The PDK used here is ASAP7 with modified .lib files: the timing, capacitance and power values were changed, while the .lef, .gds and wire RC files are unchanged. All results below are for the modified .lib, and differ from what the original PDK gives.

File: src/rtl/dmi_arbiter_if.sv
// DMI payload types and the bundled requester/DM handshake interface for dmi_arbiter.
// slave = arbiter view, master = requesters plus debug-module environment view.
package dm;
  typedef struct packed {
    logic [6:0]  addr;
    logic [1:0]  op;
    logic [31:0] data;
  } dmi_req_t;

  typedef struct packed {
    logic [31:0] data;
    logic [1:0]  resp;
  } dmi_resp_t;
endpackage

interface dmi_arbiter_if #(
  parameter int unsigned NumReq = 2
);
  dm::dmi_req_t [NumReq-1:0] req_i;
  logic [NumReq-1:0]         req_valid_i;
  logic [NumReq-1:0]         req_ready_o;
  dm::dmi_resp_t             resp_o;
  logic [NumReq-1:0]         resp_valid_o;
  logic [NumReq-1:0]         resp_ready_i;
  dm::dmi_req_t              dmi_req_o;
  logic                      dmi_req_valid_o;
  logic                      dmi_req_ready_i;
  dm::dmi_resp_t             dmi_resp_i;
  logic                      dmi_resp_valid_i;
  logic                      dmi_resp_ready_o;

  modport slave (
    input  req_i, req_valid_i, resp_ready_i, dmi_req_ready_i, dmi_resp_i, dmi_resp_valid_i,
    output req_ready_o, resp_o, resp_valid_o, dmi_req_o, dmi_req_valid_o, dmi_resp_ready_o
  );

  modport master (
    output req_i, req_valid_i, resp_ready_i, dmi_req_ready_i, dmi_resp_i, dmi_resp_valid_i,
    input  req_ready_o, resp_o, resp_valid_o, dmi_req_o, dmi_req_valid_o, dmi_resp_ready_o
  );
endinterface

File: src/rtl/dmi_arbiter.sv
// Round-robin arbiter sharing one DMI port among NumReq requesters, one transaction in flight.
// Optional response watchdog with late-response drain: `define DMI_ARB_TIMEOUT_EN.
module dmi_arbiter #(
  parameter int unsigned NumReq        = 2,
  parameter int unsigned TimeoutCycles = 1024
) (
  input logic        clk_i,
  input logic        rst_i,
  dmi_arbiter_if.slave bus
);

  localparam int unsigned IdxW = (NumReq > 1) ? $clog2(NumReq) : 1;

  localparam logic [1:0] IDLE = 2'd0;
  localparam logic [1:0] REQ  = 2'd1;
  localparam logic [1:0] RESP = 2'd2;
  localparam logic [1:0] RET  = 2'd3;

  if (NumReq < 2 || TimeoutCycles < 2) begin : g_param_check
    $error("dmi_arbiter: NumReq and TimeoutCycles must both be >= 2");
  end

  logic [1:0]        state_q, state_d;
  logic [IdxW-1:0]   last_q, last_d;
  logic [IdxW-1:0]   owner_q, owner_d;
  dm::dmi_req_t      req_q, req_d;
  dm::dmi_resp_t     resp_q, resp_d;
  logic              dmi_req_valid_q, dmi_req_valid_d;
  logic              dmi_resp_ready_q, dmi_resp_ready_d;
  logic [NumReq-1:0] resp_valid_q, resp_valid_d;

  logic [IdxW-1:0]   grant_c;
  logic              found_c;
  logic [IdxW-1:0]   scan_idx;

`ifdef DMI_ARB_TIMEOUT_EN
  localparam int unsigned CntW = $clog2(TimeoutCycles + 1);
  localparam logic [CntW-1:0] CntLim = CntW'(TimeoutCycles - 1);

  logic [CntW-1:0] cnt_q, cnt_d;
  logic            drain_q, drain_d;
  logic            timeout_c;

  assign timeout_c = (cnt_q == CntLim);
`endif

  // First valid requester after last_q, wrapping around.
  always_comb begin
    grant_c  = last_q;
    found_c  = 1'b0;
    scan_idx = '0;
    for (int unsigned k = 1; k <= NumReq; k++) begin
      scan_idx = IdxW'((32'(last_q) + k) % NumReq);
      if (!found_c && bus.req_valid_i[scan_idx]) begin
        found_c = 1'b1;
        grant_c = scan_idx;
      end
    end
  end

  always_comb begin
    state_d         = state_q;
    last_d          = last_q;
    owner_d         = owner_q;
    req_d           = req_q;
    resp_d          = resp_q;
    dmi_req_valid_d = dmi_req_valid_q;
    resp_valid_d    = resp_valid_q;
`ifdef DMI_ARB_TIMEOUT_EN
    cnt_d   = cnt_q;
    drain_d = drain_q;
    if ((state_q == REQ || state_q == RESP) && !timeout_c) begin
      cnt_d = cnt_q + CntW'(1);
    end
    // A late response from an abandoned transaction is swallowed here.
    if (drain_q && dmi_resp_ready_q && bus.dmi_resp_valid_i &&
        (state_q == IDLE || state_q == RET)) begin
      drain_d = 1'b0;
    end
`endif

    case (state_q)
      IDLE: begin
        if (found_c) begin
          req_d           = bus.req_i[grant_c];
          owner_d         = grant_c;
          last_d          = grant_c;
          dmi_req_valid_d = 1'b1;
          state_d         = REQ;
`ifdef DMI_ARB_TIMEOUT_EN
          cnt_d           = '0;
`endif
        end
      end
      REQ: begin
        if (bus.dmi_req_ready_i) begin
          dmi_req_valid_d = 1'b0;
          state_d         = RESP;
        end
`ifdef DMI_ARB_TIMEOUT_EN
        else if (timeout_c) begin
          dmi_req_valid_d = 1'b0;
          resp_d.data     = 32'h0;
          resp_d.resp     = 2'h2;
          resp_valid_d    = NumReq'(1) << owner_q;
          drain_d         = 1'b1;
          state_d         = RET;
        end
`endif
      end
      RESP: begin
        if (bus.dmi_resp_valid_i) begin
          resp_d       = bus.dmi_resp_i;
          resp_valid_d = NumReq'(1) << owner_q;
          state_d      = RET;
        end
`ifdef DMI_ARB_TIMEOUT_EN
        else if (timeout_c) begin
          resp_d.data  = 32'h0;
          resp_d.resp  = 2'h2;
          resp_valid_d = NumReq'(1) << owner_q;
          drain_d      = 1'b1;
          state_d      = RET;
        end
`endif
      end
      RET: begin
        if (bus.resp_ready_i[owner_q]) begin
          resp_valid_d = '0;
          state_d      = IDLE;
        end
      end
      default: state_d = IDLE;
    endcase

`ifdef DMI_ARB_TIMEOUT_EN
    dmi_resp_ready_d = (state_d == RESP) ||
                       (drain_d && (state_d == IDLE || state_d == RET));
`else
    dmi_resp_ready_d = (state_d == RESP);
`endif
  end

  always_ff @(posedge clk_i or posedge rst_i) begin
    if (rst_i) begin
      state_q          <= IDLE;
      last_q           <= IdxW'(NumReq - 1);
      owner_q          <= '0;
      req_q            <= '0;
      resp_q           <= '0;
      dmi_req_valid_q  <= 1'b0;
      dmi_resp_ready_q <= 1'b0;
      resp_valid_q     <= '0;
    end else begin
      state_q          <= state_d;
      last_q           <= last_d;
      owner_q          <= owner_d;
      req_q            <= req_d;
      resp_q           <= resp_d;
      dmi_req_valid_q  <= dmi_req_valid_d;
      dmi_resp_ready_q <= dmi_resp_ready_d;
      resp_valid_q     <= resp_valid_d;
    end
  end

`ifdef DMI_ARB_TIMEOUT_EN
  always_ff @(posedge clk_i or posedge rst_i) begin
    if (rst_i) begin
      cnt_q   <= '0;
      drain_q <= 1'b0;
    end else begin
      cnt_q   <= cnt_d;
      drain_q <= drain_d;
    end
  end
`endif

  // Ready is the only combinational output; held low while reset is asserted.
  assign bus.req_ready_o      = (state_q == IDLE && found_c && !rst_i) ?
                                (NumReq'(1) << grant_c) : '0;
  assign bus.resp_o           = resp_q;
  assign bus.resp_valid_o     = resp_valid_q;
  assign bus.dmi_req_o        = req_q;
  assign bus.dmi_req_valid_o  = dmi_req_valid_q;
  assign bus.dmi_resp_ready_o = dmi_resp_ready_q;

endmodule
File: src/flat_wrapper.sv
// flat-port wrapper written by rule: the top's interface ports become plain ports
module dmi_arbiter_flat 
#(
  parameter int unsigned NumReq        = 2,
  parameter int unsigned TimeoutCycles = 1024
)
  (clk_i, rst_i, bus_req_i, bus_req_valid_i, bus_resp_ready_i, bus_dmi_req_ready_i, bus_dmi_resp_i, bus_dmi_resp_valid_i, bus_req_ready_o, bus_resp_o, bus_resp_valid_o, bus_dmi_req_o, bus_dmi_req_valid_o, bus_dmi_resp_ready_o);
  dmi_arbiter_if #(.NumReq(NumReq)) bus_i ();
  input logic clk_i;
  input logic rst_i;
  input wire logic [$bits(bus_i.req_i)-1:0] bus_req_i;
  input wire logic [$bits(bus_i.req_valid_i)-1:0] bus_req_valid_i;
  input wire logic [$bits(bus_i.resp_ready_i)-1:0] bus_resp_ready_i;
  input wire logic [$bits(bus_i.dmi_req_ready_i)-1:0] bus_dmi_req_ready_i;
  input wire logic [$bits(bus_i.dmi_resp_i)-1:0] bus_dmi_resp_i;
  input wire logic [$bits(bus_i.dmi_resp_valid_i)-1:0] bus_dmi_resp_valid_i;
  output wire logic [$bits(bus_i.req_ready_o)-1:0] bus_req_ready_o;
  output wire logic [$bits(bus_i.resp_o)-1:0] bus_resp_o;
  output wire logic [$bits(bus_i.resp_valid_o)-1:0] bus_resp_valid_o;
  output wire logic [$bits(bus_i.dmi_req_o)-1:0] bus_dmi_req_o;
  output wire logic [$bits(bus_i.dmi_req_valid_o)-1:0] bus_dmi_req_valid_o;
  output wire logic [$bits(bus_i.dmi_resp_ready_o)-1:0] bus_dmi_resp_ready_o;
  assign bus_i.req_i = bus_req_i;
  assign bus_i.req_valid_i = bus_req_valid_i;
  assign bus_i.resp_ready_i = bus_resp_ready_i;
  assign bus_i.dmi_req_ready_i = bus_dmi_req_ready_i;
  assign bus_i.dmi_resp_i = bus_dmi_resp_i;
  assign bus_i.dmi_resp_valid_i = bus_dmi_resp_valid_i;
  assign bus_req_ready_o = bus_i.req_ready_o;
  assign bus_resp_o = bus_i.resp_o;
  assign bus_resp_valid_o = bus_i.resp_valid_o;
  assign bus_dmi_req_o = bus_i.dmi_req_o;
  assign bus_dmi_req_valid_o = bus_i.dmi_req_valid_o;
  assign bus_dmi_resp_ready_o = bus_i.dmi_resp_ready_o;
  dmi_arbiter #(.NumReq(NumReq), .TimeoutCycles(TimeoutCycles)) u_core (.clk_i(clk_i), .rst_i(rst_i), .bus(bus_i));
endmodule
File: config.mk
export PLATFORM = asap7
export DESIGN_NAME = dmi_arbiter_flat
export DESIGN_NICKNAME = d
export VERILOG_FILES = /design/src/rtl/dmi_arbiter_if.sv /design/src/rtl/dmi_arbiter.sv /design/src/flat_wrapper.sv
export SDC_FILE = /design/constraint.sdc
export NUM_CORES = 1
export LEC_CHECK = 0
export ABC_AREA = 1
export BUFFER_PORTS_ARGS = -buffer_cell BUFx2_ASAP7_75t_R
export CORE_UTILIZATION = 52
export CORNER = TC
export CTS_CLUSTER_SIZE = 28
export DETAILED_ROUTE_END_ITERATION = 10
export PLACE_DENSITY = 0.95
export SLEW_MARGIN = 25
export SYNTH_ARGS = -nofsm -noshare
export SYNTH_HDL_FRONTEND = slang
export SYNTH_SLANG_ARGS = --single-unit
export TC_NLDM_LIB_FILES = /design/modified/asap7sc7p5t_AO_RVT_TT_nldm_211120.lib /design/modified/asap7sc7p5t_INVBUF_RVT_TT_nldm_220122.lib /design/modified/asap7sc7p5t_OA_RVT_TT_nldm_211120.lib /design/modified/asap7sc7p5t_SIMPLE_RVT_TT_nldm_211120.lib /design/modified/asap7sc7p5t_SEQ_RVT_TT_nldm_220123.lib
File: constraint.sdc
# times in ps, capacitances in fF
create_clock -name clk_i -period 1270 [get_ports clk_i]
set_input_delay 63.5 -clock clk_i [delete_from_list [all_inputs] [get_ports clk_i]]
set_output_delay 63.5 -clock clk_i [all_outputs]
set_load 1 [all_outputs]
File: asap7_excerpts/config.mk
# From asap7/config.mk (excerpt)
# The design's config.mk overrides what is set with ?=.
export DONT_USE_CELLS          = *x1p*_ASAP7* *xp*_ASAP7*
export DONT_USE_CELLS          += SDF* ICG*
export MIN_ROUTING_LAYER       ?= M2
export MIN_CLK_ROUTING_LAYER   ?= M4
export MAX_ROUTING_LAYER       ?= M7
File: asap7_excerpts/tech.lef
# From asap7/lef/asap7_tech_1x_201209.lef (excerpt)
LAYER M1
  TYPE ROUTING ;
  DIRECTION VERTICAL ;
  PITCH 0.036 ;
  WIDTH 0.018 ;
END M1
LAYER M2
  TYPE ROUTING ;
  DIRECTION HORIZONTAL ;
  WIDTH 0.018 ;
  PITCH 0.045 0.036 ;
END M2
LAYER M3
  TYPE ROUTING ;
  DIRECTION VERTICAL ;
  PITCH 0.036 ;
  WIDTH 0.018 ;
END M3
LAYER M4
  TYPE ROUTING ;
  DIRECTION HORIZONTAL ;
  PITCH 0.048 ;
  WIDTH 0.024 ;
END M4
LAYER M5
  TYPE ROUTING ;
  DIRECTION VERTICAL ;
  PITCH 0.048 ;
  WIDTH 0.024 ;
END M5
LAYER M6
  TYPE ROUTING ;
  DIRECTION HORIZONTAL ;
  PITCH 0.064 ;
  WIDTH 0.032 ;
END M6
LAYER M7
  TYPE ROUTING ;
  DIRECTION VERTICAL ;
  PITCH 0.064 ;
  WIDTH 0.032 ;
  TYPE ROUTING ;
  DIRECTION VERTICAL ;
END M7
# From asap7/lef/asap7sc7p5t_28_R_1x_220121a.lef (excerpt)
SITE asap7sc7p5t
  CLASS CORE ;
  SIZE 0.054 BY 0.270 ;
END asap7sc7p5t
File: asap7_excerpts/setRC.tcl
# From asap7/setRC.tcl (excerpt)
# kohm/um and fF/um, for estimates until the routed wires are extracted.
set_layer_rc -layer M2 -resistance 4.62311E-02 -capacitance 1.84542E-01
set_layer_rc -layer M3 -resistance 3.63251E-02 -capacitance 1.53955E-01
set_layer_rc -layer M4 -resistance 2.03083E-02 -capacitance 1.89434E-01
set_layer_rc -layer M5 -resistance 1.93005E-02 -capacitance 1.71593E-01
set_layer_rc -layer M6 -resistance 1.18619E-02 -capacitance 1.76146E-01
set_layer_rc -layer M7 -resistance 1.25311E-02 -capacitance 1.47030E-01
set_wire_rc -signal -resistance 3.23151E-02 -capacitance 1.73323E-01
set_wire_rc -clock -resistance 5.13971E-02 -capacitance 1.44549E-01
File: asap7_excerpts/modified/cells.lib
/* modified .lib: these are not the original PDK's values */
/* Excerpt of the modified library that the flow read. Cells: for some kinds of gate, the type with
   the most total area after synthesis of the first run. It also covers part of the worst setup path
   after layout of the first run. Some of that path's arcs have their delay table, with only the
   index points near the path's slews and loads. Further tables are examples, with their first few
   index points only. All files have the units and conditions of the first. Other cells, attributes
   and tables are omitted. */
/* /design/modified/asap7sc7p5t_INVBUF_RVT_TT_nldm_220122.lib (modified) */
library (asap7sc7p5t_INVBUF_RVT_TT_nldm_211120) {
  delay_model : table_lookup;
  capacitive_load_unit (1,ff);
  leakage_power_unit : "1pW";
  time_unit : "1ps";
  voltage_unit : "1V";
  nom_voltage : 0.7;
  lu_table_template (delay_template_7x7_x1) {
    variable_1 : input_net_transition;
    variable_2 : total_output_net_capacitance;
  }
  cell (BUFx12f_ASAP7_75t_R) {
    area : 0.26244;
    leakage_power () {
      value : 1055.92;
    }
    pin (Y) {
      direction : output;
      function : "A";
    }
    pin (A) {
      direction : input;
      capacitance : 2.10859;
    }
  }
  cell (BUFx16f_ASAP7_75t_R) {
    area : 0.32076;
    pin (Y) {
      direction : output;
      function : "A";
      timing () {
        related_pin : "A";
        timing_sense : positive_unate;
        timing_type : combinational;
        cell_rise (delay_template_7x7_x1) {
          index_1 ("40, 80");
          index_2 ("11.52, 23.04");
          values ( \
            "46.2938, 52.162", \
            "58.3959, 64.5151" \
          );
        }
        cell_fall (delay_template_7x7_x1) {
          index_1 ("20, 40, 80");
          index_2 ("11.52, 23.04, 46.08");
          values ( \
            "40.1162, 45.4302, 54.5089", \
            "50.4433, 55.8407, 64.9469", \
            "65.1857, 70.9675, 80.3826" \
          );
        }
      }
    }
    pin (A) {
      direction : input;
      capacitance : 2.10768;
    }
  }
  cell (INVx1_ASAP7_75t_R) {
    area : 0.04374;
    leakage_power () {
      value : 88.5047;
    }
    pin (Y) {
      direction : output;
      function : "!A";
    }
    pin (A) {
      direction : input;
      capacitance : 0.793508;
    }
  }
  cell (INVx2_ASAP7_75t_R) {
    area : 0.05832;
    pin (Y) {
      direction : output;
      function : "!A";
      timing () {
        related_pin : "A";
        timing_sense : negative_unate;
        timing_type : combinational;
        cell_rise (delay_template_7x7_x1) {
          index_1 ("20, 40, 80");
          index_2 ("5.76, 11.52, 23.04");
          values ( \
            "19.7415, 30.5073, 52.0348", \
            "26.4206, 37.6202, 59.0703", \
            "36.1953, 51.1755, 73.6042" \
          );
        }
      }
    }
    pin (A) {
      direction : input;
      capacitance : 1.5268;
    }
  }
}
/* /design/modified/asap7sc7p5t_OA_RVT_TT_nldm_211120.lib (modified) */
library (asap7sc7p5t_OA_RVT_TT_nldm_211120) {
  lu_table_template (delay_template_7x7_x1) {
    variable_1 : input_net_transition;
    variable_2 : total_output_net_capacitance;
  }
  power_lut_template (power_template_7x7_x1) {
    variable_1 : input_transition_time;
    variable_2 : total_output_net_capacitance;
  }
  cell (OAI21x1_ASAP7_75t_R) {
    area : 0.11664;
    leakage_power () {
      value : 190.516;
    }
    pin (Y) {
      direction : output;
      function : "(!A1 * !A2) + (!B)";
      timing () {
        related_pin : "A1";
        timing_sense : negative_unate;
        timing_type : combinational;
        cell_rise (delay_template_7x7_x1) {
          index_1 ("5, 10");
          index_2 ("0.72, 1.44");
          values ( \
            "10.5382, 13.445", \
            "12.0856, 15.0215" \
          );
        }
      }
      internal_power () {
        related_pin : "B";
        when : "(!A1 * A2)";
        rise_power (power_template_7x7_x1) {
          index_1 ("5, 10, 20");
          index_2 ("0.72, 1.44, 2.88");
          values ( \
            "0.513424, 0.518939, 0.527799", \
            "0.498469, 0.508456, 0.512086", \
            "0.49197, 0.494889, 0.506403" \
          );
        }
      }
    }
    pin (A1) {
      direction : input;
      capacitance : 1.35713;
    }
    pin (A2) {
      direction : input;
      capacitance : 1.16205;
    }
    pin (B) {
      direction : input;
      capacitance : 1.52584;
    }
  }
}
/* /design/modified/asap7sc7p5t_SIMPLE_RVT_TT_nldm_211120.lib (modified) */
library (asap7sc7p5t_SIMPLE_RVT_TT_nldm_211120) {
  lu_table_template (delay_template_7x7_x1) {
    variable_1 : input_net_transition;
    variable_2 : total_output_net_capacitance;
  }
  power_lut_template (power_template_7x7_x1) {
    variable_1 : input_transition_time;
    variable_2 : total_output_net_capacitance;
  }
  cell (AND3x1_ASAP7_75t_R) {
    area : 0.08748;
    leakage_power () {
      value : 125.95;
    }
    pin (Y) {
      direction : output;
      function : "(A * B * C)";
      timing () {
        related_pin : "A";
        timing_sense : positive_unate;
        timing_type : combinational;
        cell_rise (delay_template_7x7_x1) {
          index_1 ("10, 20, 40");
          index_2 ("0.72, 1.44, 2.88");
          values ( \
            "28.0708, 32.7047, 40.4418", \
            "31.5388, 36.0395, 43.8528", \
            "37.435, 42.0709, 49.9832" \
          );
        }
      }
    }
    pin (A) {
      direction : input;
      capacitance : 0.513087;
    }
    pin (B) {
      direction : input;
      capacitance : 0.481123;
    }
    pin (C) {
      direction : input;
      capacitance : 0.480492;
    }
  }
  cell (NAND2x1_ASAP7_75t_R) {
    area : 0.08748;
    leakage_power () {
      value : 137.766;
    }
    pin (Y) {
      direction : output;
      function : "(!A) + (!B)";
      timing () {
        related_pin : "A";
        timing_sense : negative_unate;
        timing_type : combinational;
        cell_rise (delay_template_7x7_x1) {
          index_1 ("5, 10, 20");
          index_2 ("0.72, 1.44");
          values ( \
            "13.6978, 17.6105", \
            "15.9621, 20.0033", \
            "20.7909, 24.7559" \
          );
        }
      }
      internal_power () {
        related_pin : "B";
        rise_power (power_template_7x7_x1) {
          index_1 ("5, 10, 20");
          index_2 ("0.72, 1.44");
          values ( \
            "0.207468, 0.215721", \
            "0.199306, 0.205772", \
            "0.191231, 0.196151" \
          );
        }
      }
    }
    pin (A) {
      direction : input;
      capacitance : 0.861459;
    }
    pin (B) {
      direction : input;
      capacitance : 0.861588;
    }
  }
  cell (NOR2x1_ASAP7_75t_R) {
    area : 0.08748;
    leakage_power () {
      value : 123.915;
    }
    pin (Y) {
      direction : output;
      function : "(!A * !B)";
      timing () {
        related_pin : "B";
        timing_sense : negative_unate;
        timing_type : combinational;
        cell_rise (delay_template_7x7_x1) {
          index_1 ("10, 20, 40");
          index_2 ("1.44, 2.88");
          values ( \
            "11.5838, 16.7189", \
            "14.4009, 19.6769", \
            "18.5766, 25.3531" \
          );
        }
      }
    }
    pin (A) {
      direction : input;
      capacitance : 1.07146;
    }
    pin (B) {
      direction : input;
      capacitance : 1.08838;
    }
  }
  cell (TIEHIx1_ASAP7_75t_R) {
    area : 0.04374;
    leakage_power () {
      value : 1.20126;
    }
    pin (H) {
      direction : output;
      function : "1";
    }
  }
}
/* /design/modified/asap7sc7p5t_SEQ_RVT_TT_nldm_220123.lib (modified) */
library (asap7sc7p5t_SEQ_RVT_TT_nldm_220123) {
  lu_table_template (delay_template_7x7) {
    variable_1 : input_net_transition;
    variable_2 : total_output_net_capacitance;
  }
  power_lut_template (passive_power_template_7x1) {
    variable_1 : input_transition_time;
  }
  cell (DFFASRHQNx1_ASAP7_75t_R) {
    area : 0.37908;
    leakage_power () {
      value : 412.634;
    }
    pin (QN) {
      direction : output;
      function : "IQN";
      timing () {
        related_pin : "CLK";
        timing_sense : non_unate;
        timing_type : rising_edge;
        cell_rise (delay_template_7x7) {
          index_1 ("40, 80");
          index_2 ("2.88, 5.76");
          values ( \
            "104.422, 123.89", \
            "115.327, 134.795" \
          );
        }
      }
    }
    pin (CLK) {
      direction : input;
      capacitance : 0.592511;
      internal_power () {
        when : "(!D * !RESETN * !SETN * !QN)";
        rise_power (passive_power_template_7x1) {
          index_1 ("5, 10");
          values ( \
            "0.451254, 0.446343" \
          );
        }
      }
    }
    pin (D) {
      direction : input;
      capacitance : 0.718949;
    }
    pin (RESETN) {
      direction : input;
      capacitance : 0.946931;
    }
    pin (SETN) {
      direction : input;
      capacitance : 1.3817;
    }
    ff (IQN,IQNN) {
      clear : "!SETN";
      clocked_on : "CLK";
      next_state : "!D";
      preset : "!RESETN";
    }
  }
}
# results with the modified .lib
; Word-level counts from Yosys, hierarchy flattened
; Index checks and enable logic that the tools add are counted.
[op_classes]
add_sub_neg = 2
order_cmp = 4
eq_ne = 8
shift = 2
n_mux = 24
reduce_logical = 12
[ops]
columns = operator, n
row1 = $mux 41, 2
row2 = $mux 2, 7
row3 = $mux 1, 12
row4 = $lt 1x2->1 const B, 4
row5 = $pmux 2 s4, 1
row6 = $eq 2x2->1 const B, 3
row7 = $reduce_and 3->1, 2
row8 = $ne 2x1->1 const B, 2
row9 = $ne 2x2->1 const B, 2
row10 = $pmux 2 s2, 1
row11 = $reduce_and 2->1, 2
row12 = $reduce_bool 2->1, 2
row13 = $shl 1x1->2 const A, 2
row14 = $logic_and 1x1->1, 3
row15 = $add 1x1->1 const B, 2
row16 = $eq 2x1->1 const B, 1
row17 = $logic_not 1->1, 2
row18 = $logic_not 2->1, 1
row19 = $pmux 1 s2, 1
[word_totals]
register_bits = 83
input_bits = 124
out_inout_bits = 81
wordCells = 63

; Logic depth before layout (Yosys ltp)
; Gate-level depths: netlist of the first run.
[logic_depth]
depth_word = 10
depth_mapped = 7

; Worst setup path before layout of the first run
; No wires, ideal clock.
[synth_path]
path_type = input to output
startpoint = input port rst_i
endpoint = output port bus_req_ready_o[0]
t_arrival_ps = 461.4
path_slack_ps = 745.1
stages = 2
cell_sequence = INVx1 > AND3x1
[synth_via]
elab_chain_cells = 3
[synth_rtl]
columns = element, line
row1 = from (decl), flat_wrapper.sv:10  ; input logic rst_i;
row2 = $logic_not 1->1 (no source line), --
row3 = $logic_and 1x1->1, dmi_arbiter.sv:179  ; assign bus.req_ready_o = (state_q == IDLE && found_c && !rst_i) ?
row4 = $mux 2, dmi_arbiter.sv:179
row5 = to (decl), flat_wrapper.sv:17  ; output wire logic [$bits(bus_i.req_ready_o)-1:0] bus_req_ready_o;
; Every way passes these cells.

; Final worst setup path of the first run
[layout_path]
startpoint = register u_core.last_q
endpoint = output port bus_req_ready_o[0]
[layout_via]
elab_chain_cells = 10
word_cells_on_any_way = 16
classes_between = add/sub: 2 / shift: 1 / mux: 9 / reduce/logical: 4
[layout_rtl]
columns = element, line
row1 = from (decl), dmi_arbiter.sv:24  ; logic [IdxW-1:0] last_q, last_d;
row2 = from (signal assigned), dmi_arbiter.sv:147  ; last_q <= IdxW'(NumReq - 1);
row3 = from (signal assigned), dmi_arbiter.sv:156  ; last_q <= last_d;
row4 = $add 1x1->1, dmi_arbiter.sv:53  ; scan_idx = IdxW'((32'(last_q) + k) % NumReq);
row5 = $mux 1 (implied by the code) (2 in series), dmi_arbiter.sv:54  ; if (!found_c && bus.req_valid_i[scan_idx]) begin
row6 = $mux 1, dmi_arbiter.sv:54
row7 = $logic_not 1->1, dmi_arbiter.sv:54
row8 = $logic_and 1x1->1, dmi_arbiter.sv:54
row9 = $mux 1, dmi_arbiter.sv:54
row10 = $logic_and 1x1->1 (2 in series), dmi_arbiter.sv:179
row11 = $mux 2 *, dmi_arbiter.sv:179
; Mark *: on every way between the ends. The rest lies on a longest branch, timed or not. The select of a mux whose other input is x is not followed.

; Use of the excerpt's cells after synthesis of the first run
[synth_cells_by_type]
columns = cell, n, total_area_um2
row1 = DFFASRHQNx1, 83, 31.464
row2 = OAI21x1, 89, 10.381
row3 = NAND2x1, 81, 7.086
row4 = NOR2x1, 54, 4.724
row5 = INVx1, 89, 3.893
row6 = BUFx12f, 5, 1.312
row7 = AND3x1, 2, 0.175
row8 = INVx2, 1, 0.058
row9 = TIEHIx1, 1, 0.044
row10 = types not in the excerpt (9), 60, 6.474
row11 = all cells, 465, 65.610

; Worst setup path after layout of the first run, arc by arc
; Loads are pin plus wire capacitance. Wire resistance can move a delay away from a plain table lookup.
[layout_path_start]
path_type = register to output
launch_clock_arrival_ps = 103.2
[layout_path_arcs]
columns = cell, pins, edges, wire_delay_in_ps, input_slew_ps, fanout, load_cap_fF, arc_delay_ps
row1 = DFFASRHQNx1, CLK->QN, rise->rise, 0.0, 43.5, 3, 3.74, 111.1
row2 = INVx1, A->Y, rise->fall, 0.3, 65.7, 1, 1.18, 18.5
row3 = NOR2x1, B->Y, fall->rise, 0.1, 21.1, 1, 2.35, 17.9
row4 = NOR2x2, B->Y, rise->fall, 0.2, 24.6, 10, 14.02, 31.4
row5 = BUFx16f, A->Y, fall->fall, 0.7, 52.1, 17, 23.84, 58.5
row6 = BUFx16f, A->Y, fall->fall, 6.5, 37.4, 18, 24.05, 53.3
row7 = INVx2, A->Y, fall->rise, 4.9, 34.1, 9, 12.35, 36.3
row8 = BUFx16f, A->Y, rise->rise, 0.3, 58.2, 17, 21.43, 54.7
row9 = AND3x1, A->Y, rise->rise, 5.6, 38.4, 1, 0.56, 35.9
row10 = BUFx2, A->Y, rise->rise, 0.0, 17.7, 1, 1.14, 31.9
[layout_capture]
t_arrival_ps = 571.7
t_required_ps = 1206.5
path_slack_ps = 634.8

# results with the modified .lib
==> results.md, run 1 <==
* Ant. Diodes at 0
* Post-cts sizing count at 0
* Crit path capture type: primary output
* Final hold viol count at 0
* VDD IR-drop max at 4.39 mV
* Leak at 91.7 nW
* Final setup vio count at 0
* Unrepaired setup endpoints after global routing: false
* CTS Buf Count at 9
* M2 WL at 490 um
* Setup_tns at 0 ps
* CTS max path bufs at 2
* Largest area contributor in the netlist: DFFASRHQNx1
* Pre-CTS WS at 751 ps
* Mean Syn Cell Area at 0.141 um2
* Setup Buffers After CTS at 0
* Cells after DPL at 813
* Cells after Synth at 465
* Fillers at 478
* Die area at 175 um2
* # rows at 41
* Sw frac at 34.0%
* Top FF cell, synth: DFFASRHQNx1
* Rel. slew slack at 29.6%
* Drt total wl at 1810 um
* Post-layout minimum cycle time at 635 ps
* Unique masters post-synth at 18
* Violation count after the first detailed-routing iteration at 118
* Setup ws final at 635 ps
* Drc violations at 0
* Largest net degree at the start of global routing at 50
* Initial Util at 53.0%
* GRT Total Usage at 12.1%
* Hold_buf cts at 139
* Mapped cell area at 65.6 um2
* PD cells at 6360 nW/um2
* Post-synthesis sequential element count at 83
* Startpoint types: register
* Slew Viols, Final at 0
* Number of global-route vias before repair at 5,806
* DR vias/cell at 6.00
* Final Non-Filler Cells at 989
* CTS tree: done
* DP HPWL at 1150 um
* Max Fclk at 1.57 GHz
* Routed length on M4 at 161 um
* Status: complete, no violations
* Post-DRT Antenna Nets at 0
* Clock power share at 8.5%
* Worst slew pin tran at 225 ps
* Final total power at 0.000622 W
* Vias at 5,935
* Area share of the largest cell type after synthesis at 48.0%
* Final Skew at 6.35 ps
* Required @ worst endpoint at 1207 ps
* Net Switching at 0.000211 W
* Wire length on M3 at 996 um
* Area grow syn2layout at 49.0%
* I/O Buffers at 204
* Internal power at 0.000411 W
* Synth top area cells: DFFASRHQNx1, OAI21x1, NAND2x1, NOR2x1, INVx1
* Core ar. at 124 um2
* Crit path cell chain: INVx1 > NOR2x1 > NOR2x2 > BUFx16f > BUFx16f > INVx2 > BUFx16f > AND3x1 > BUFx2
* Most frequent cells after synthesis: INVx1, OAI21x1, DFFASRHQNx1, NAND2x1, NOR2x1
* CP Class: reg -> out
* Share of cells above drive strength 1 at 46.9%
* WL per Instance at 1.83 um
* CTS H-tree lvls at 3
* # nets final at 1,026
* Worst hold path class: in -> reg
* Congestion Overflow GR at 0
* Crit share post-route at 50.0%
* WP data arrival at 572 ps
* Num Clock Sinks at 83
* Die W at 13.2 um
* CP max FO at 18
* I/O pin cnt at 205
* GPL Wtd Cong at 0.561
* Most used cell, CP: BUFx16f
* Clock root buffer: BUFx4
* Asr flop ratio synth at 100%
* Worst skew pair latency at 103 ps
* Comb pwr share at 51.7%
* Initial DRT Pass Iterations at 4
* Die span in y at 13.2 um
* Critical-path top delay cell: DFFASRHQNx1
* Synthesis warning total at 1
* Global-route wire length before repair at 2740 um
* Clk slew on worst S/H paths at 46 ps
* Sequential share of power at 39.8%
* Max-cap violations at 0
* Register area share after synthesis at 48.0%
* Worst path max stage delay at 111 ps
* Worst R2R Setup Slack at 728 ps
[per-stage QoR]
stage	utilization, %	cell area, um2	hold slack [ps]
after global placement	67.4	83.4	79.7
after CTS	77.4	95.7	0.279
after detailed placement	67.9	84.0	80.8
after floorplan	-	69.2	68.5
after global routing	79.0	97.7	-0.212
final	79.0	97.7	5.30
[final timing paths]
| kind | startpoint | endpoint | cells past startpoint |
|---|---|---|---|
| max in group asynchronous | rst_i | u_core.bus.dmi_req_o[38]$_DFFE_PP0P_ | 4 |
| hold reg to reg | u_core.bus.dmi_req_valid_o$_DFFE_PP0P_ | u_core.bus.dmi_req_valid_o$_DFFE_PP0P_ | 1 |
| setup reg to reg | u_core.last_q$_DFFE_PP1P_ | u_core.bus.dmi_req_o[21]$_DFFE_PP0P_ | 11 |
| hold / removal | bus_dmi_resp_i[32] | u_core.bus.resp_o[32]$_DFFE_PP0P_ | 3 |
| setup / recovery | u_core.last_q$_DFFE_PP1P_ | bus_req_ready_o[0] | 9 |
| min in group asynchronous | rst_i | u_core.bus.dmi_req_o[21]$_DFFE_PP0P_ | 3 |
[cell usage in the layout, fill, tap and decap left out, types with 2 or more instances in the layout]
cell / netlist / layout
AND3x1: 2 / 2
NOR3x1: 2 / 2
BUFx4: 0 / 9
BUFx2: 5 / 362
INVx3: 0 / 4
OA21x2: 34 / 34
TIEHIx1: 1 / 83
BUFx3: 7 / 2
NAND2x1: 81 / 81
NOR2x1: 54 / 54
INVx1: 89 / 87
BUFx16f: 0 / 4
INVx2: 1 / 4
OAI21x1: 89 / 89
DFFASRHQNx1: 83 / 83
[critical path: cells and delay by family, from the launching register on]
kind	cells	cell delay, ps
flip-flops	1	111
buffers and inverters	6	253
AND/OR/NAND/NOR	3	85
[cells by family (layout without fill, tap and decap cells)]
logic type / after synthesis / in the layout / share of synthesized area [%]
flops: 83 / 83 / 48.0
other cells: 1 / 83 / 0.0667
buf+inv: 115 / 475 / 11.3
simple gates: 143 / 143 / 19.6
compound gates: 123 / 123 / 21.1
[sequential cells by signal (all words and copies together) (netlist names)]
signal and count:
u_core.last_q 1, u_core.bus.resp_o 34, u_core.owner_q 1, u_core.bus.dmi_req_o 41, u_core.bus.dmi_resp_ready_o 1, u_core.state_q 2
u_core.bus.dmi_req_valid_o 1, u_core.bus.resp_valid_o 2
[power groups by stage]
stage	clock, W	combinational [W]	sequential, W
2_1_floorplan	0	0.000219	0.000249
3_3_place_gp	0	0.000265	0.000251
3_5_place_dp	0	0.000273	0.000252
4_1_cts	0.0000530	0.000310	0.000246
5_1_grt	0.0000551	0.000334	0.000249
6_report	0.0000527	0.000322	0.000247
[per-layer routing]
layer  GRT usage, %  up-vias  part of all wire (%)
M7                0        -                     0
M6                0        0                     0
M5             7.46        0                   9.2
M4             2.81      159                   8.9
M3             27.1      501                    55
M2             22.0     3074                    27
M1                -     2201                     -
[cell type report]
class                      instances  area [um2]  area share [%]
clock buffer                      11        1.24            1.27
tap                               82        2.39            2.45
tie                               83        3.63            3.71
clock inverter                     5       0.335           0.343
timing repair buffer             369        28.0            28.6
inverter                          90        3.99            4.09
multi-input combinational        266        26.7            27.3
sequential                        83        31.5            32.2
(Power assumes the default switching activity.)
==> inputs of run 2 (changes only) <==
--- a/config.mk
+++ b/config.mk
@@ -7,11 +7,11 @@
 export LEC_CHECK = 0
 export ABC_AREA = 1
 export BUFFER_PORTS_ARGS = -buffer_cell BUFx2_ASAP7_75t_R
-export CORE_UTILIZATION = 52
+export CORE_UTILIZATION = 46
 export CORNER = TC
 export CTS_CLUSTER_SIZE = 28
 export DETAILED_ROUTE_END_ITERATION = 10
-export PLACE_DENSITY = 0.95
+export PLACE_DENSITY = 0.9
 export SLEW_MARGIN = 25
 export SYNTH_ARGS = -nofsm -noshare
 export SYNTH_HDL_FRONTEND = slang
==> constraint.sdc (replaced) <==
# times in ps, capacitances in fF
create_clock -name clk_i -period 550 [get_ports clk_i]
set_input_delay 27.5 -clock clk_i [delete_from_list [all_inputs] [get_ports clk_i]]
set_output_delay 27.5 -clock clk_i [all_outputs]
set_load 1 [all_outputs]
# results with the modified .lib
==> results.md, run 2 (synthesis results as in run 1) <==
* Hold_ws at 9.99 ps (+4.69 ps)
* Share of cells above drive strength 1 at 56.7% (+9.8 points)
* Clock root buffer: BUFx4
* R2R cell count at 10 (-1)
* Commonest cells after routing, fill and taps aside: BUFx2, OAI21x1, INVx1, DFFASRHQNx1, TIEHIx1
* Rel. slew slack at 32.4% (+2.9 points)
* WL per Instance at 1.88 um (+2.8%)
* Worst reg2reg endpoint: u_core.bus.dmi_req_o[33]$_DFFE_PP0P_
* M2 WL at 584 um (+19%)
* Ant. Diodes at 0 (unchanged)
* Worst Min Path Start: bus_req_i[12]
* Final Skew at 6.15 ps (-0.199 ps)
* Slew Viols, Final at 0 (unchanged)
* Leak at 111 nW (+21%)
* I/O Buffers at 204 (unchanged)
* Setup_tns at 0 ps (unchanged)
* Drc violations at 0 (unchanged)
* CTS max path bufs at 2 (unchanged)
* Commonest non-fill, non-tap cell in the layout: BUFx2
* Largest net degree at the start of global routing at 53 (+6.0%)
* Max Fclk at 1.90 GHz
* Worst skew pair latency at 104 ps (about the same)
* Hold Path Cell Cnt at 5 (+2)
* Wire length on M3 at 1220 um (+22%)
* Hold path endpoint: u_core.bus.dmi_req_o[12]$_DFFE_PP0P_
* Num Clock Sinks at 83 (unchanged)
* GPL Wtd Cong at 0.573 (+2.2%)
* Max reg flops at 41 (unchanged)
* Startpoint types: register
* DP HPWL at 1160 um (+0.45%)
* Post-layout minimum cycle time at 525 ps
* R2R Path Start: u_core.last_q$_DFFE_PP1P_
* CTS tree: done
* I/O pin cnt at 205 (unchanged)
* Number of global-route vias before repair at 5,898 (+1.6%)
* Final hold viol count at 0 (unchanged)
* DR vias/cell at 5.85 (-2.5%)
* Vias at 7,016 (+18%)
* CP max FO at 24 (+6)
* Crit path capture type: primary output
* GRT Total Usage at 11.2% (-0.93 points)
* WP data arrival at 498 ps (-74 ps)
* Core ar. at 138 um2 (+11%)
* Worst hold path class: in -> reg
* # rows at 43 (+4.9%)
* Unrepaired setup endpoints after global routing: false
* CTS Buf Count at 9 (unchanged)
* Clk slew on worst S/H paths at 45 ps (about the same)
* Post-DRT Antenna Nets at 0 (unchanged)
* # nets final at 1,232 (+20%)
* Final setup vio count at 0 (unchanged)
* Worst R2R Setup Slack at 55 ps (-673 ps)
* CTS H-tree lvls at 3 (unchanged)
* Status: complete, no violations
* Drt total wl at 2260 um (+25%)
* PD cells at 13,500 nW/um2 (+110%)
* Required @ worst endpoint at 523 ps (-684 ps)
* Max-cap violations at 0 (unchanged)
* Global-route wire length before repair at 2750 um (+0.44%)
* Crit share post-route at 95.5%
* Die span in y at 13.9 um (+5.4%)
* CP Class: reg -> out
* Area grow syn2layout at 71.8%
* VDD IR-drop max at 5.23 mV (+19%)
* Die area at 194 um2 (+11%)
* Routed length on M4 at 205 um (+27%)
* Violation count after the first detailed-routing iteration at 140 (+19%)
* Die W at 13.9 um (+5.4%)
* Congestion Overflow GR at 0 (unchanged)
* Worst slew pin tran at 216 ps (-9.12 ps)
* Initial Util at 47.6% (-5.5 points)
* Initial DRT Pass Iterations at 4 (unchanged)
-- run 2: cell types whose count changed in the layout (fill, tap and decap cells not counted), sizes merged --
cell	change
BUF	+206
-- run 2: layout make-up --
cell class / instances / area (um2)
Clock buffer: 11 / 1.33
Tie cell: 83 / 3.63
Fill cell: 503 / 25.2
Clock inverter: 5 / 0.321
Sequential cell: 83 / 31.5
Timing Repair Buffer: 575 / 42.8
Tap cell: 86 / 2.51
Inverter: 90 / 3.99
Multi-Input combinational cell: 266 / 26.7
-- run 2: worst max-delay path, stage by stage (launching register included) --
cell and delay, ps:
DFFASRHQNx1 120, NAND2x1 41, NOR2x1 73, BUFx12f 84, AND3x1 35, BUFx2 32
-- run 2: worst max-delay path by stage --
stage / from / endpoint / slack (ps) / depth (start not counted)
6_report: u_core.state_q[1]$_DFF_PP0_ / bus_req_ready_o[0] / 25 / 5
5_1_grt: u_core.state_q[1]$_DFF_PP0_ / bus_req_ready_o[0] / 4 / 5
4_1_cts: u_core.state_q[1]$_DFF_PP0_ / bus_req_ready_o[0] / 9 / 5
3_5_place_dp: u_core.last_q$_DFFE_PP1P_ / u_core.bus.dmi_req_o[37]$_DFFE_PP0P_ / 127 / 8
3_3_place_gp: u_core.state_q[1]$_DFF_PP0_ / bus_req_ready_o[0] / 139 / 5
2_1_floorplan: rst_i / bus_req_ready_o[0] / 97 / 2
-- run 2: power by group --
part | total (W) | leakage (nW) | internal (W) | switching (W)
combinational | 0.000828 | 86.8 | 0.000435 | 0.000393
clock | 0.000126 | 2.71 | 0.0000534 | 0.0000725
sequential | 0.000572 | 21.5 | 0.000516 | 0.0000554
-- run 2: layer usage --
metal  GRT usage, %  vias up  share of wire [%]
M4             3.26      230                9.1
M7                0        -                  0
M1                -     2613                  -
M3             24.3      581                 54
M5             6.66        0                 11
M6                0        0                  0
M2             20.5     3592                 26
-- run 2: timing repair --
| action | 4_1_cts | 5_1_grt |
|---|---|---|
| hold buffers | 168 | 193 |
| resized for setup | 0 | 2 |
| setup endpoints to repair | 0 | 1 |
| endpoints found under the hold margin | 112 | 88 |
| setup buffers | 0 | 0 |
-- run 2: metrics by stage --
step,cells,utilization [%],worst slack [ps],total power [W],instance area (um2)
detailed placement,822,61.3,127,0.00121,84.6
global placement,820,61.0,139,0.00120,84.1
CTS,1006,71.4,9.15,0.00142,98.5
floorplan,547,-,97.1,0.00108,69.2
global route,1199,81.7,3.92,0.00157,113
finish,1199,81.7,24.7,0.00153,113
==> inputs of run 3 (changes only) <==
==> constraint.sdc (replaced) <==
# times in ps, capacitances in fF
create_clock -name clk_i -period 550 [get_ports clk_i]
set_input_delay 82.5 -clock clk_i [delete_from_list [all_inputs] [get_ports clk_i]]
set_output_delay 82.5 -clock clk_i [all_outputs]
set_load 1 [all_outputs]
# results with the modified .lib
==> results.md, run 3 (synthesis results as in run 1) <==
* Vias at 5,419 (-23%)
* Num Clock Sinks at 83 (unchanged)
* Leak at 86.3 nW (-22%)
* I/O Buffers at 204 (unchanged)
* Die area at 194 um2 (unchanged)
* Number of global-route vias before repair at 5,374 (-8.9%)
* Die span in y at 13.9 um (unchanged)
* R2R Path Start: u_core.last_q$_DFFE_PP1P_
* Setup Buffers After CTS at 0 (unchanged)
* DP HPWL at 1130 um (-2.3%)
* Area grow syn2layout at 43.4%
* Crit path capture type: primary output
* Worst slew pin tran at 228 ps (+11.6 ps)
* CP Class: reg -> out
* Clock power share at 8.9% (+0.6 points)
* Sequential share of power at 40.6% (+3.1 points)
* Clock root buffer: BUFx4
* Rel. slew slack at 28.8% (-3.6 points)
* Max-cap violations at 0 (unchanged)
* M3 track demand over resource at 20.5% (-3.8 points)
* Worst skew pair latency at 103 ps (about the same)
* Hold_buf cts at 117 (-30%)
* Clk slew on worst S/H paths at 41 ps (-4 ps)
* # rows at 43 (unchanged)
* Commonest cells after routing, fill and taps aside: BUFx2, OAI21x1, INVx1, DFFASRHQNx1, TIEHIx1
* Slew Viols, Final at 0 (unchanged)
* Congestion Overflow GR at 0 (unchanged)
* Drc violations at 0 (unchanged)
* Status: complete, no violations
* Max reg flops at 41 (unchanged)
* Unrepaired setup endpoints after global routing: false
* Die W at 13.9 um (unchanged)
* Share of cells above drive strength 1 at 44.3% (-12 points)
* Core ar. at 138 um2 (unchanged)
* WL per Instance at 1.70 um (-10%)
* Largest net degree at the start of global routing at 59 (+11%)
* # nets final at 985 (-20%)
* Startpoint types: register
* Drt total wl at 1610 um (-29%)
* Setup_tns at 0 ps (unchanged)
* Final hold viol count at 0 (unchanged)
* Post-DRT Antenna Nets at 0 (unchanged)
* CTS tree: done
* Commonest non-fill, non-tap cell in the layout: BUFx2
* I/O pin cnt at 205 (unchanged)
* Global-route wire length before repair at 2540 um (-7.7%)
* Sw frac at 33.5% (-0.61 points)
* CTS H-tree lvls at 3 (unchanged)
* CP max FO at 21 (-13%)
* Max Fclk at 1.90 GHz (about the same)
* Worst R2R Setup Slack at 113 ps (+59 ps)
* CTS Buf Count at 9 (unchanged)
* Ant. Diodes at 0 (unchanged)
* Net Switching at 0.000468 W (-10%)
* Fin util at 68.2% (-13 points)
* Routing usage on M2 at 20.3% (-0.15 points)
* GR Util M4 at 3.63% (+0.37 points)
* Comb pwr share at 50.5% (-3.8 points)
* GRT Max-Usage Layer: M3
* Final setup vio count at 0 (unchanged)
* GRT Total Usage at 10.3% (-0.89 points)
* Initial Util at 47.6% (unchanged)
* Violation count after the first detailed-routing iteration at 129 (-7.9%)
* Worst Min Path Start: bus_dmi_req_ready_i
* Footprint of the multi-input gates at 26.7 um2 (unchanged)
* Fillers at 666 (+32%)
* Post-layout minimum cycle time at 526 ps (+0.449 ps)
* Final Skew at 6.29 ps (+0.138 ps)
* Critical Path Source: u_core.last_q$_DFFE_PP1P_
* Required @ worst endpoint at 468 ps (-55 ps)
* Crit share post-route at 95.6% (about the same)
* PD cells at 14,800 nW/um2 (+9.7%)
* GPL Wtd Cong at 0.559 (-2.5%)
* CTS max path bufs at 2 (unchanged)
* Reg area at 31.5 um2 (unchanged)
* Internal power at 0.000929 W (-7.5%)
* Post-cts sizing count at 0 (unchanged)
* Initial DRT Pass Iterations at 3 (-1)
* VDD IR-drop max at 6.19 mV (+18%)
* Worst hold path class: in -> reg
* WP data arrival at 443 ps (-55 ps)
* DR vias/cell at 5.70 (-2.6%)
[run 3: worst max-delay path: stages (launching register included)]
cell and delay, ps:
DFFASRHQNx1 111, INVx1 19, NOR2x1 18, NOR2x2 32
INVx2 67, AND3x1 53, BUFx2 35
[run 3: per-layer routing]
layer | routed length, um | vias up
M1 | - | 2118
M2 | 498 | 2741
M3 | 781 | 399
M4 | 163 | 161
M5 | 170 | 0
M6 | 0 | 0
M7 | 0 | -
[run 3: final timing paths]
path,end,depth (start not counted)
max in group asynchronous,u_core.last_q$_DFFE_PP1P_,4
min in group asynchronous,u_core.owner_q$_DFFE_PP0P_,3
max,bus_req_ready_o[0],6
min,u_core.state_q[0]$_DFF_PP0_,4
max reg2reg,u_core.bus.dmi_req_o[40]$_DFFE_PP0P_,7
min reg2reg,u_core.bus.dmi_req_valid_o$_DFFE_PP0P_,1
[run 3: metrics by stage]
step | worst slack [ps] | power [W] | hold slack [ps] | instance area (um2) | cells
2_1_floorplan | 164 | 0.00108 | 77.5 | 69.2 | 547
3_3_place_gp | 146 | 0.00120 | 80.7 | 84.0 | 819
3_5_place_dp | 143 | 0.00120 | 80.5 | 84.0 | 819
4_1_cts | 27.3 | 0.00140 | 10.4 | 94.1 | 951
5_1_grt | 2.75 | 0.00144 | 6.35 | 94.1 | 951
6_report | 24.2 | 0.00140 | 14.7 | 94.1 | 951
[run 3: area by class of cell]
class | instances | share of cell area [%]
clock inverter | 2 | 0.155
inverter | 90 | 4.25
clock buffer | 13 | 1.56
multi-input combinational | 266 | 28.4
sequential | 83 | 33.4
tap | 86 | 2.67
tie | 83 | 3.86
timing repair buffer | 328 | 25.7
[run 3: power by group through the flow]
stage	Combinational, W	Sequential, W	Clock (W)
global placement	0.000617	0.000579	0
floorplan	0.000506	0.000573	0
global route	0.000738	0.000573	0.000131
detailed placement	0.000622	0.000580	0
finish	0.000705	0.000568	0.000124
CTS	0.000701	0.000568	0.000126
